[config.mk]
export PLATFORM = asap7
export DESIGN_NAME = fsm_processador_tx
export DESIGN_NICKNAME = d
export VERILOG_FILES = /design/src/rtl/fsm_processador_tx.sv
export SDC_FILE = /design/constraint.sdc
export NUM_CORES = 1
export LEC_CHECK = 0
export ABC_AREA = 1
export BUFFER_PORTS_ARGS = -buffer_cell BUFx3_ASAP7_75t_R
export CAP_MARGIN = 20
export CELL_PAD_IN_SITES_DETAIL_PLACEMENT = 1
export CELL_PAD_IN_SITES_GLOBAL_PLACEMENT = 1
export CORE_ASPECT_RATIO = 0.7
export CORE_MARGIN = 2
export CORE_UTILIZATION = 30
export CORNER = BC
export CTS_BUF_LIST = BUFx8_ASAP7_75t_R
export DETAILED_ROUTE_END_ITERATION = 10
export HOLD_SLACK_MARGIN = 12.0
export PLACE_DENSITY_LB_ADDON = 0.1
export SYNTH_ARGS = -nofsm -noshare
export SYNTH_HDL_FRONTEND = slang
export SYNTH_SLANG_ARGS = --single-unit
[constraint.sdc]
# times in ps, capacitances in fF
create_clock -name clk -period 290 [get_ports clk]
set_input_delay 58 -clock clk [delete_from_list [all_inputs] [get_ports clk]]
set_output_delay 58 -clock clk [all_outputs]
set_load 10 [all_outputs]
[src/rtl/fsm_processador_tx.sv]
// rtl/fsm_processador_tx.sv - FIFO-buffered 4-phase dado/send/ack sender feeding fsmPeriferico1
// Optional abort-on-stall controlled by macro FSM_TX_TIMEOUT_EN.
module fsm_processador_tx #(
    parameter int DEPTH   = 4,
    parameter int TIMEOUT = 16
) (
    input  logic        clk,
    input  logic        rst,
    input  logic        wr_en,
    input  logic [15:0] wr_data,
    output logic        full,
    output logic        empty,
    output logic        ovf,
    output logic [15:0] dado,
    output logic [1:0]  send,
    input  logic [1:0]  ack,
    output logic        busy,
    output logic [15:0] sent_cnt,
    output logic        tmo
);
    localparam int AW = $clog2(DEPTH);

    typedef enum logic [1:0] {
        S_IDLE = 2'b00,
        S_REQ  = 2'b01,
        S_REL  = 2'b10
    } state_t;

    state_t      r_state;
    logic [AW:0] r_wr_ptr;
    logic [AW:0] r_rd_ptr;
    logic [15:0] r_mem [DEPTH];
    logic [15:0] r_dado;
    logic [1:0]  r_send;
    logic        r_ovf;
    logic [15:0] r_sent_cnt;
    logic        w_pop;
    logic        w_push;

    // Extra pointer bit distinguishes full from empty when the indices match.
    assign empty = (r_wr_ptr == r_rd_ptr);
    assign full  = (r_wr_ptr[AW] != r_rd_ptr[AW]) &&
                   (r_wr_ptr[AW-1:0] == r_rd_ptr[AW-1:0]);

    assign w_pop  = (r_state == S_IDLE) && !empty;
    assign w_push = wr_en && (!full || w_pop);

    assign dado     = r_dado;
    assign send     = r_send;
    assign ovf      = r_ovf;
    assign sent_cnt = r_sent_cnt;
    assign busy     = (r_state != S_IDLE);

`ifdef FSM_TX_TIMEOUT_EN
    localparam int TW = $clog2(TIMEOUT) + 1;
    logic [TW-1:0] r_wait;
    logic          r_tmo;
    assign tmo = r_tmo;
`else
    assign tmo = 1'b0;
`endif

    always_ff @(posedge clk) begin
        if (w_push) begin
            r_mem[r_wr_ptr[AW-1:0]] <= wr_data;
        end
    end

    always_ff @(posedge clk) begin
        if (!rst) begin
            r_state    <= S_IDLE;
            r_wr_ptr   <= '0;
            r_rd_ptr   <= '0;
            r_dado     <= '0;
            r_send     <= 2'b00;
            r_ovf      <= 1'b0;
            r_sent_cnt <= '0;
`ifdef FSM_TX_TIMEOUT_EN
            r_wait     <= '0;
            r_tmo      <= 1'b0;
`endif
        end else begin
            if (w_push) begin
                r_wr_ptr <= r_wr_ptr + 1'b1;
            end
            if (wr_en && !w_push) begin
                r_ovf <= 1'b1;
            end
`ifdef FSM_TX_TIMEOUT_EN
            r_tmo <= 1'b0;
`endif
            case (r_state)
                S_IDLE: begin
                    if (!empty) begin
                        r_dado   <= r_mem[r_rd_ptr[AW-1:0]];
                        r_rd_ptr <= r_rd_ptr + 1'b1;
                        r_send   <= 2'b01;
                        r_state  <= S_REQ;
`ifdef FSM_TX_TIMEOUT_EN
                        r_wait   <= '0;
`endif
                    end else begin
                        r_send <= 2'b00;
                    end
                end
                S_REQ: begin
                    if (ack == 2'b01) begin
                        r_send  <= 2'b00;
                        r_state <= S_REL;
`ifdef FSM_TX_TIMEOUT_EN
                        r_wait  <= '0;
                    end else if (r_wait == TW'(TIMEOUT - 1)) begin
                        r_send  <= 2'b00;
                        r_tmo   <= 1'b1;
                        r_state <= S_IDLE;
                    end else begin
                        r_wait <= r_wait + 1'b1;
`endif
                    end
                end
                S_REL: begin
                    if (ack == 2'b00) begin
                        r_sent_cnt <= r_sent_cnt + 1'b1;
                        r_state    <= S_IDLE;
`ifdef FSM_TX_TIMEOUT_EN
                    end else if (r_wait == TW'(TIMEOUT - 1)) begin
                        r_send  <= 2'b00;
                        r_tmo   <= 1'b1;
                        r_state <= S_IDLE;
                    end else begin
                        r_wait <= r_wait + 1'b1;
`endif
                    end
                end
                default: begin
                    r_send  <= 2'b00;
                    r_state <= S_IDLE;
                end
            endcase
        end
    end
endmodule
==> summary.md, run 1 <==
| Metric | Value |
|---|---|
| CP endpoint kind | flop |
| Routed length per placed instance | 2.01 um |
| Cts repair resizes | 0 |
| Tcrit/Tclk final | roughly 84% |
| Slew Limit Headroom | roughly 67% |
| WL M3 | between 700 and 800 um |
| Crit path from | r_wr_ptr[0] |
| GP Congestion | 0.522 |
| P_leak | 50.5 nW |
| Gate Count Post-Synth | 642 |
| Root Buffer | BUFx8 |
| Area delta synth->final | 10.9% |
| Tmin final | 243 ps |
| Vias per inst | 6.16 |
| Max-slew violations | 0 |
| Top_reg_cell synth | DFFHQNx1 |
| Vias in the first global route | 4934 |
| Worst path required time | 330 ps |
| Yosys warns | 1 |
| Largest family of logic cells by synthesized area | compound AO/OA/AOI/OAI gates |
| Worst-Skew Late Latency | around 43 ps |
| TritonCTS Buffers | 9 |
| Post-Syn Area | 77.4 um2 |
| Mean Syn Cell Area | 0.121 um2 |
| Hold Crit Start | wr_data[13] |
| Reg-to-Reg Start | r_wr_ptr[0] |
| Status | completed |
| Synth top area cells | DFFHQNx1, OAI21x1, NAND2x1 |
| Hold_ws | between 30 and 40 ps |
| VDD IR-drop max | approximately 5000 uV |
| Core area | 253 um2 |
| Compound-Gate Fraction of Synth Area | 25.9% |
| Sequential area share after synthesis | 39.9% |
| Post-synthesis xor/xnor area fraction | 1.07% |
| Final #Nets | ~720 |
| Max-cap viol count | 0 |
| Global-route wire length before repair | roughly 2.5 mm |
| Ys async rst share | 0% |
| Adder-Cell Fraction of Synth Area | 0% |
| Clock tree buffer depth | 2 |
| Initial DRT Pass Iterations | 4 |
| Synth Register Bits | approximately 110 |
| Post-CTS setup buffers | 0 |
| Share of cells above drive strength 1 | 18.1% |
| Final hold vios | 0 |
| Crit path max fanout | 20 |
| F_max | 4120 MHz |
| Clock Skews | about 3.3 ps |
| GRT Total Usage | 4.97% |
| Fin Setup TNS | 0 ps |
| RSZ-0062 raised after global routing | false |
| WL M2 | about 740 um |
| Number of port buffers | between 50 and 60 |
| Cell area power density | 26000 nW/um2 |
| Filler instances | around 1500 |
| I/O pin count | 60 |
| CTS H-tree depth | 3 |
| Hold Crit Class | input port to flop |
| Row cnt | 49 |
| Post-synth top area cell | DFFHQNx1 |
| Die height | between 15 and 20 um |
| Data arrival, critical path | 283 ps |
| Final core occ | 34.0% |
| Startpoint types | flop |
| ANT cells | 0 |
| DIE AREA | slightly above 400 um2 |
| Drt total wl | 1.60 mm |
| Antenna Nets Post-Route | 0 |
| GR Overflow Total | 0 |
| Crit Path Class | flop to flop |
| Hold_buf cts | 0 |
| M4 wire length | 82 um |
| Via count | 4923 |
| Dpl hpwl | 1.19 mm |
| Sink Count | about 110 |
| First DRT Iteration DRCs | 80 |
| Final setup fails | 0 |
| CTS tree | built |
| Worst slew pin tran | 106 ps |
| Die X | 23.2 um |
| DRC | 0 |
| Post-synth top area share | 39.9% |
| Simple-Gate Fraction of Synth Area | 21.1% |
| Cell variety after synth | 26 |
| Worst-path clk slew | 15 ps |
| Initial Util | 30.6% |
| Largest net degree at the start of global routing | 37 |
-- worst paths after layout --
path	slack (ps)	cells after the start	end
worst min-delay path	35	3	r_mem[3][13]
worst max register to register	47	9	r_mem[2][12]
worst min register to register	37	1	sent_cnt[13]
worst max-delay path	47	9	r_mem[2][12]
-- cell type report --
class                      count  area, um2  area share, %
tap                           98       2.86           3.33
clock inverter                 4      0.233          0.272
clock buffer                  11       1.92           2.24
inverter                     137       5.99           6.98
timing repair buffer          75       6.62           7.71
tie                            2     0.0875          0.102
multi-input combinational    366       37.3           43.4
sequential                   106       30.9           36.0
-- state kept, by name (all words and copies together) (netlist names) --
signal / flops
r_state: 2
sent_cnt: 16
dado: 16
r_wr_ptr: 3
send: 1
r_mem: 64
r_rd_ptr: 3
ovf: 1
-- critical path, stage by stage (launching register included) --
cell,delay [ps]
DFFHQNx1,55
XNOR2x1,28
NAND2x2,13
NOR2x2,10
AOI21x1,27
BUFx3,26
NAND2x2,7
BUFx3,25
NAND2x1,21
OAI21x1,10
-- routing by layer --
layer,part of all wire (%),vias to the layer above,global-route usage [%]
M7,0,-,0
M6,0,0,0
M2,46,2686,11.5
M4,5.1,49,1.82
M1,-,2079,-
M5,3.3,0,1.44
M3,46,109,9.46
-- synth_stat cells (5+ instances only) --
cell / n
OA21x2: 6
BUFx2: 17
OAI21x1: 71
NAND2x1: 89
NOR2x1: 31
AND3x1: 10
DFFHQNx1: 106
NAND2x2: 19
BUFx3: 5
AOI21x1: 27
AO21x1: 87
NAND3x1: 6
AND2x2: 8
INVx1: 137
BUFx6f: 8
-- per-stage QoR --
stage                     setup slack (ps)  total power, W  instance area (um2)  std cells
after floorplan                       52.1         0.00174                 77.5        643
after global placement                45.2         0.00190                 83.7        784
after detailed placement              42.7         0.00191                 83.7        784
after CTS                             47.8         0.00227                 85.9        799
after global routing                  37.1         0.00233                 85.9        799
final                                 47.1         0.00224                 85.9        799
-- where the power goes --
part           internal [W]  switching (W)  leakage (nW)
clock network      0.000177       0.000188          1.80
registers          0.000786      0.0000671          17.0
logic              0.000375       0.000643          31.7
total               0.00134       0.000898          50.5
-- logic make-up after synthesis --
group | count (synthesis)
other | 1
DFF | 106
buffers and inverters | 169
xor gates and xnor gates | 5
AOI/OAI and AO/OA | 194
and+or+nand+nor | 167
-- cell usage in the layout (no fill, tap or decap), drive strengths merged --
cell,netlist,routed
INV,137,141
NAND2,108,108
DFFHQN,106,106
AO21,87,87
BUF,32,86
OAI21,71,71
NOR2,32,32
AOI21,27,27
AND3,10,10
AND2,8,8
NAND3,6,6
OA21,6,6
XNOR2,3,3
OA211,2,2
XOR2,2,2
NOR3,2,2
TIELO,1,2
AND4,1,1
AOI211,1,1
Note: power is estimated with default switching activity, not from simulation.
==> run 2, diff against run 1 <==
clock period = 225 ps   (was 290 ps; I/O delays follow)
==> run 2 against run 1 <==
Net effect:
- worst setup slack worse by 39 ps
- global-route usage rose by 0.24 points
- register-to-register slack worse by 32 ps
- critical path depth decreased by 5
- first-iteration DRC count down 30%
- wire length grew 5.4%
- critical endpoint is now empty
- largest cell class unchanged
- highest routed layer unchanged
==> summary.md, run 2 (synthesized netlist as in run 1, its figures left out) <==
| Metric | Value |
|---|---|
| Startpoint types | flop |
| Final setup fails | 0 (unchanged) |
| I/O pin count | 60 (unchanged) |
| F_max | between 4000 and 5000 MHz |
| Worst path required time | 180 ps (-150 ps) |
| PnR worst setup slack | 8.33 ps (-38.7 ps) |
| Data arrival, critical path | 172 ps (-111 ps) |
| Clock tree buffer depth | 2 (unchanged) |
| Initial DRT Pass Iterations | 2 (-2) |
| Vias per inst | 6.20 (+0.58%) |
| GRT Total Usage | 5.21% (+0.24 points) |
| GR Overflow Total | 0 (unchanged) |
| Clock Skews | 3.76 ps (+0.461 ps) |
| Tcrit/Tclk final | between 90% and 100% |
| Via count | 5001 (+1.6%) |
| Status | completed |
| Hold_buf cts | 0 (unchanged) |
| CP endpoint kind | output port |
| Total power | 0.00296 W (+32%) |
| Slew Limit Headroom | 79.4% (+13 points) |
| Worst-path clk slew | 16 ps (about the same) |
| Vias in the first global route | 4982 (+0.97%) |
| DRC | 0 (unchanged) |
| Hold Crit Class | input port to flop |
| ANT cells | 0 (unchanged) |
| Number of port buffers | 57 (unchanged) |
| Final hold vios | 0 (unchanged) |
| Antenna Nets Post-Route | 0 (unchanged) |
| Final #Nets | 725 (+0.97%) |
| Die X | 23.2 um (unchanged) |
| Largest net degree at the start of global routing | 37 (unchanged) |
| Dpl hpwl | 1.25 mm (+5.3%) |
| Share of cells above drive strength 1 | 20.7% (+2.6 points) |
| Die height | 17.4 um (unchanged) |
| Worst slew pin tran | 66.0 ps (-40.0 ps) |
| Tmin final | 217 ps |
| Max-cap viol count | 0 (unchanged) |
| Cts repair resizes | 0 (unchanged) |
| GP Congestion | 0.535 (+2.5%) |
| Global-route wire length before repair | 2.65 mm (+4.5%) |
| Cell area power density | 33700 nW/um2 (+29%) |
| Worst-Skew Late Latency | 45 ps (about the same) |
| CTS tree | built |
| Max reg flops | 64 (unchanged) |
| Most common cell after layout, fill and taps aside | INVx1 |
| RSZ-0062 raised after global routing | false |
| Routed length per placed instance | 2.09 um (+4.3%) |
| First DRT Iteration DRCs | 56 (-30%) |
| Commonest cells after routing, fill and taps aside | INVx1, DFFHQNx1, AO21x1, NAND2x1, BUFx3 |
| Drt total wl | 1.69 mm (+5.4%) |
| Filler instances | 1494 (+2.1%) |
| Final Instance Area | 87.8 um2 (+2.2%) |
| Fin Setup TNS | 0 ps (unchanged) |
| VDD IR-drop max | 5690 uV (+13%) |
| Initial Util | 30.6% (unchanged) |
| DIE AREA | 405 um2 (unchanged) |
| Sink Count | 106 (unchanged) |
| TritonCTS Buffers | 9 (unchanged) |
| Post-CTS setup buffers | 0 (unchanged) |
| Place WS | 15.2 ps (-27.6 ps) |
| Crit path max fanout | 3 (-85%) |
| Core area | 253 um2 (unchanged) |
| Row cnt | 49 (unchanged) |
| Crit Path Class | flop to output port |
| DP Area | 85.2 um2 (+1.8%) |
| Area delta synth->final | 13.4% |
| Max-slew violations | 0 (unchanged) |
| Root Buffer | BUFx8 |
| CTS H-tree depth | 3 (unchanged) |
| P_leak | 52.9 nW (+4.8%) |
[run 2: cell count changes in the layout (fill, tap and decap cells not counted), moves of 2 or more]
cell,change
BUFx6f,+7
INVx1,-3
INVx5,+2
NAND2x1,-8
NAND2x2,+8
[run 2: metal layers]
metal  global-route usage, %  wire [um]
M7                         0          0
M6                         0          0
M5                      1.36         54
M4                      1.77         83
M3                      9.61        742
M2                      12.6        808
[run 2: per-stage QoR]
stage | utilization [%] | cells | hold slack [ps]
floorplan | - | 643 | 35.1
global placement | 33.7 | 791 | 36.2
detailed placement | 33.7 | 791 | 36.2
CTS | 34.7 | 807 | 19.7
global route | 34.7 | 807 | 19.1
finish | 34.7 | 807 | 20.9
[run 2: layout make-up]
| cell class | instances | area [um2] | area share, % |
|---|---|---|---|
| inverters | 137 | 6.01 | 6.84 |
| flip-flops and latches | 106 | 30.9 | 35.2 |
| clock inverters | 6 | 0.802 | 0.913 |
| well taps | 98 | 2.86 | 3.25 |
| repair buffers | 82 | 7.64 | 8.70 |
| tie cells | 2 | 0.0875 | 0.0996 |
| multi-input cells | 366 | 37.7 | 43.0 |
| clock buffers | 10 | 1.75 | 1.99 |
[run 2: final timing paths]
kind	cells after the start	slack [ps]	start	to
max	4	8	r_rd_ptr[2]	empty
min	3	21	wr_data[11]	r_mem[1][11]
max reg2reg	8	15	r_rd_ptr[0]	r_mem[1][4]
min reg2reg	1	36	sent_cnt[13]	sent_cnt[13]
[run 2: power breakdown]
group,total [W],leakage [nW],switching (W),internal (W)
sequential,0.00110,17.0,0.0000843,0.00101
combinational,0.00136,33.9,0.000854,0.000506
clock,0.000499,1.99,0.000277,0.000222
[run 2: worst max-delay path, cell delays in order (launching register included)]
cell and delay [ps]:
DFFHQNx1 43, XNOR2x2 32, NAND3x1 21, INVx1 9, BUFx3 21
==> run 3, diff against run 2 <==
REMOVE_ABC_BUFFERS = 1   (was default)
==> run 3 against run 2 <==
Net effect:
- clock skew is 0.64 ps lower
- sequential share of layout area is 0.36 points higher
- final cell count stayed put
- sequential power hardly changed
- clock power is 5.4% lower
- largest power group unchanged
- die area stayed put
- first-iteration DRC count is 48% higher
- sequential cell count stayed put
- wire length is 0.47% lower
- design area is 1.0% lower
- highest routed layer unchanged
- via count is 0.44% lower
- count of clock-buffer cells in the layout is 1 higher
==> summary.md, run 3 (synthesized netlist as in run 1, its figures left out) <==
| Metric | Value |
|---|---|
| Non-filler instance count after layout | 807 (unchanged) |
| Hold_buf cts | 0 (unchanged) |
| DP Area | 84.7 um2 (-0.65%) |
| Die X | 23.2 um (unchanged) |
| Max stage delay on crit path | 44 ps (about the same) |
| Share of cells above drive strength 1 | 18.9% (-1.8 points) |
| Status | completed |
| Startpoint types | flop |
| Global-route wire length before repair | 2.65 mm (-0.30%) |
| Final #Nets | 725 (unchanged) |
| RSZ-0062 raised after global routing | false |
| Max reg flops | 64 (unchanged) |
| F_max | 4680 MHz (+1.3%) |
| GR Overflow Total | 0 (unchanged) |
| CTS tree | built |
| Tcrit/Tclk final | 95.1% (-1.2 points) |
| Clock tree buffer depth | 2 (unchanged) |
| Critical path cell sequence | XNOR2x1, NAND2x2, NOR2x2, AOI21x1, NAND2x2, BUFx6f, NAND2x1, OAI21x1 |
| I/O pin count | 60 (unchanged) |
| Tmin final | 214 ps (-2.79 ps) |
| Final hold vios | 0 (unchanged) |
| Most frequent CP cell | NAND2x2 |
| Data arrival, critical path | 254 ps (+83 ps) |
| Hold Crit Class | input port to flop |
| DRC | 0 (unchanged) |
| CP endpoint kind | flop |
| Final core occ | 34.4% (-0.36 points) |
| Antenna Nets Post-Route | 0 (unchanged) |
| Dpl hpwl | 1.24 mm (-1.3%) |
| Worst-Skew Late Latency | 44 ps (about the same) |
| Cts repair resizes | 0 (unchanged) |
| Sink Count | 106 (unchanged) |
| First DRT Iteration DRCs | 83 (+48%) |
| Vias per inst | 6.17 (-0.44%) |
| Area delta synth->final | 12.2% |
| Commonest cells after routing, fill and taps aside | INVx1, DFFHQNx1, NAND2x1, AO21x1, BUFx3 |
| Vias in the first global route | 4941 (-0.82%) |
| Root Buffer | BUFx8 |
| Cell area power density | 33400 nW/um2 (-0.67%) |
| VDD IR-drop max | 7040 uV (+24%) |
| Most common cell after layout, fill and taps aside | INVx1 |
| Post-CTS setup buffers | 0 (unchanged) |
| Worst-path clk slew | 16 ps (about the same) |
| GP Congestion | 0.530 (-0.84%) |
| DIE AREA | 405 um2 (unchanged) |
| Die height | 17.4 um (unchanged) |
| Initial DRT Pass Iterations | 4 (+2) |
| TritonCTS Buffers | 9 (unchanged) |
| Max-slew violations | 0 (unchanged) |
| Final setup fails | 0 (unchanged) |
| GRT Total Usage | 5.16% (-0.043 points) |
| Via count | 4979 (-0.44%) |
| Worst path required time | 265 ps (+85 ps) |
| Crit Path Class | flop to flop |
| Final Instance Area | 86.9 um2 (-1.0%) |
| Slowest-stage cell, CP | DFFHQNx1 |
| Largest net degree at the start of global routing | 37 (unchanged) |
| Crit path max fanout | 22 (+19) |
| Routed length per placed instance | 2.08 um (-0.47%) |
| Worst slew pin tran | 126 ps (+59.9 ps) |
| Core area | 253 um2 (unchanged) |
| Row cnt | 49 (unchanged) |
| Clock Skews | 3.12 ps (-0.635 ps) |
| ANT cells | 0 (unchanged) |
| Slew Limit Headroom | 60.6% (-19 points) |
| P_leak | 51.9 nW (-1.9%) |
| Initial Util | 30.6% (unchanged) |
| Drt total wl | 1.68 mm (-0.47%) |
| Max-cap viol count | 0 (unchanged) |
| DP Cell Count | 791 (unchanged) |
| CTS H-tree depth | 3 (unchanged) |
| Number of port buffers | 57 (unchanged) |
-- run 3: changes by cell type in the layout (fill, tap and decap cells not counted) --
cell          previous run  this run
NAND2x1                 81        89
NAND2x2                 27        19
INVx1                  136       140
INVx5                    2         0
BUFx3                   74        75
BUFx6f                   8         7
BUFx8                   10        11
CKINVDCx5p33             1         0
DFFHQNx1               105       106
DFFHQNx2                 1         0
INVx4                    1         0
INVx6                    1         0
-- run 3: metrics by stage --
| step | total power [W] | hold slack [ps] | setup TNS, ps | setup WS [ps] |
|---|---|---|---|---|
| 4_1_cts | 0.00294 | 20.8 | 0 | 8.88 |
| 6_report | 0.00290 | 22.1 | 0 | 11.1 |
| 5_1_grt | 0.00302 | 21.6 | 0 | 3.89 |
| 2_1_floorplan | 0.00220 | 35.0 | -8468 | -124 |
| 3_5_place_dp | 0.00248 | 36.3 | 0 | 14.0 |
| 3_3_place_gp | 0.00247 | 36.4 | 0 | 15.4 |
-- run 3: final cells by class --
cell class                 instances  area, um2
sequential                       106       30.9
tie                                2     0.0875
clock inverter                     5      0.262
fill                            1482        166
inverter                         137       5.99
timing repair buffer              82       7.58
clock buffer                      11       1.92
tap                               98       2.86
multi-input combinational        366       37.3
-- run 3: critical path, delay by kind of cell, from the launching register on --
kind                      cells  cell delay [ps]
and+or+nand+nor               4               58
buffers and inverters         1               23
AOI/OAI and AO/OA             2               42
xor gates and xnor gates      1               25
DFF                           1               44
-- run 3: report_power, final --
part           internal (W)  switching, W  leakage, nW  total, W
sequential          0.00101     0.0000867         17.0   0.00110
combinational      0.000499      0.000835         33.1   0.00133
clock              0.000228      0.000244         1.80  0.000472
total               0.00174       0.00117         51.9   0.00290
-- run 3: final timing paths --
kind,slack (ps),start,cells past startpoint,to
worst min register to register,37,sent_cnt[13],1,sent_cnt[13]
worst max-delay path,11,r_rd_ptr[1],8,r_mem[0][7]
worst min-delay path,22,wr_data[7],3,r_mem[3][7]
worst max register to register,11,r_rd_ptr[1],8,r_mem[0][7]
-- run 3: metal layers --
metal	wire length [um]	GRT usage [%]	vias to the layer above	share of wire, %
M6	0	0	0	0
M5	47	1.21	0	2.8
M3	730	9.41	132	43
M4	76	1.75	55	4.5
M7	0	0	-	0
M1	-	-	2095	-
M2	825	12.8	2697	49
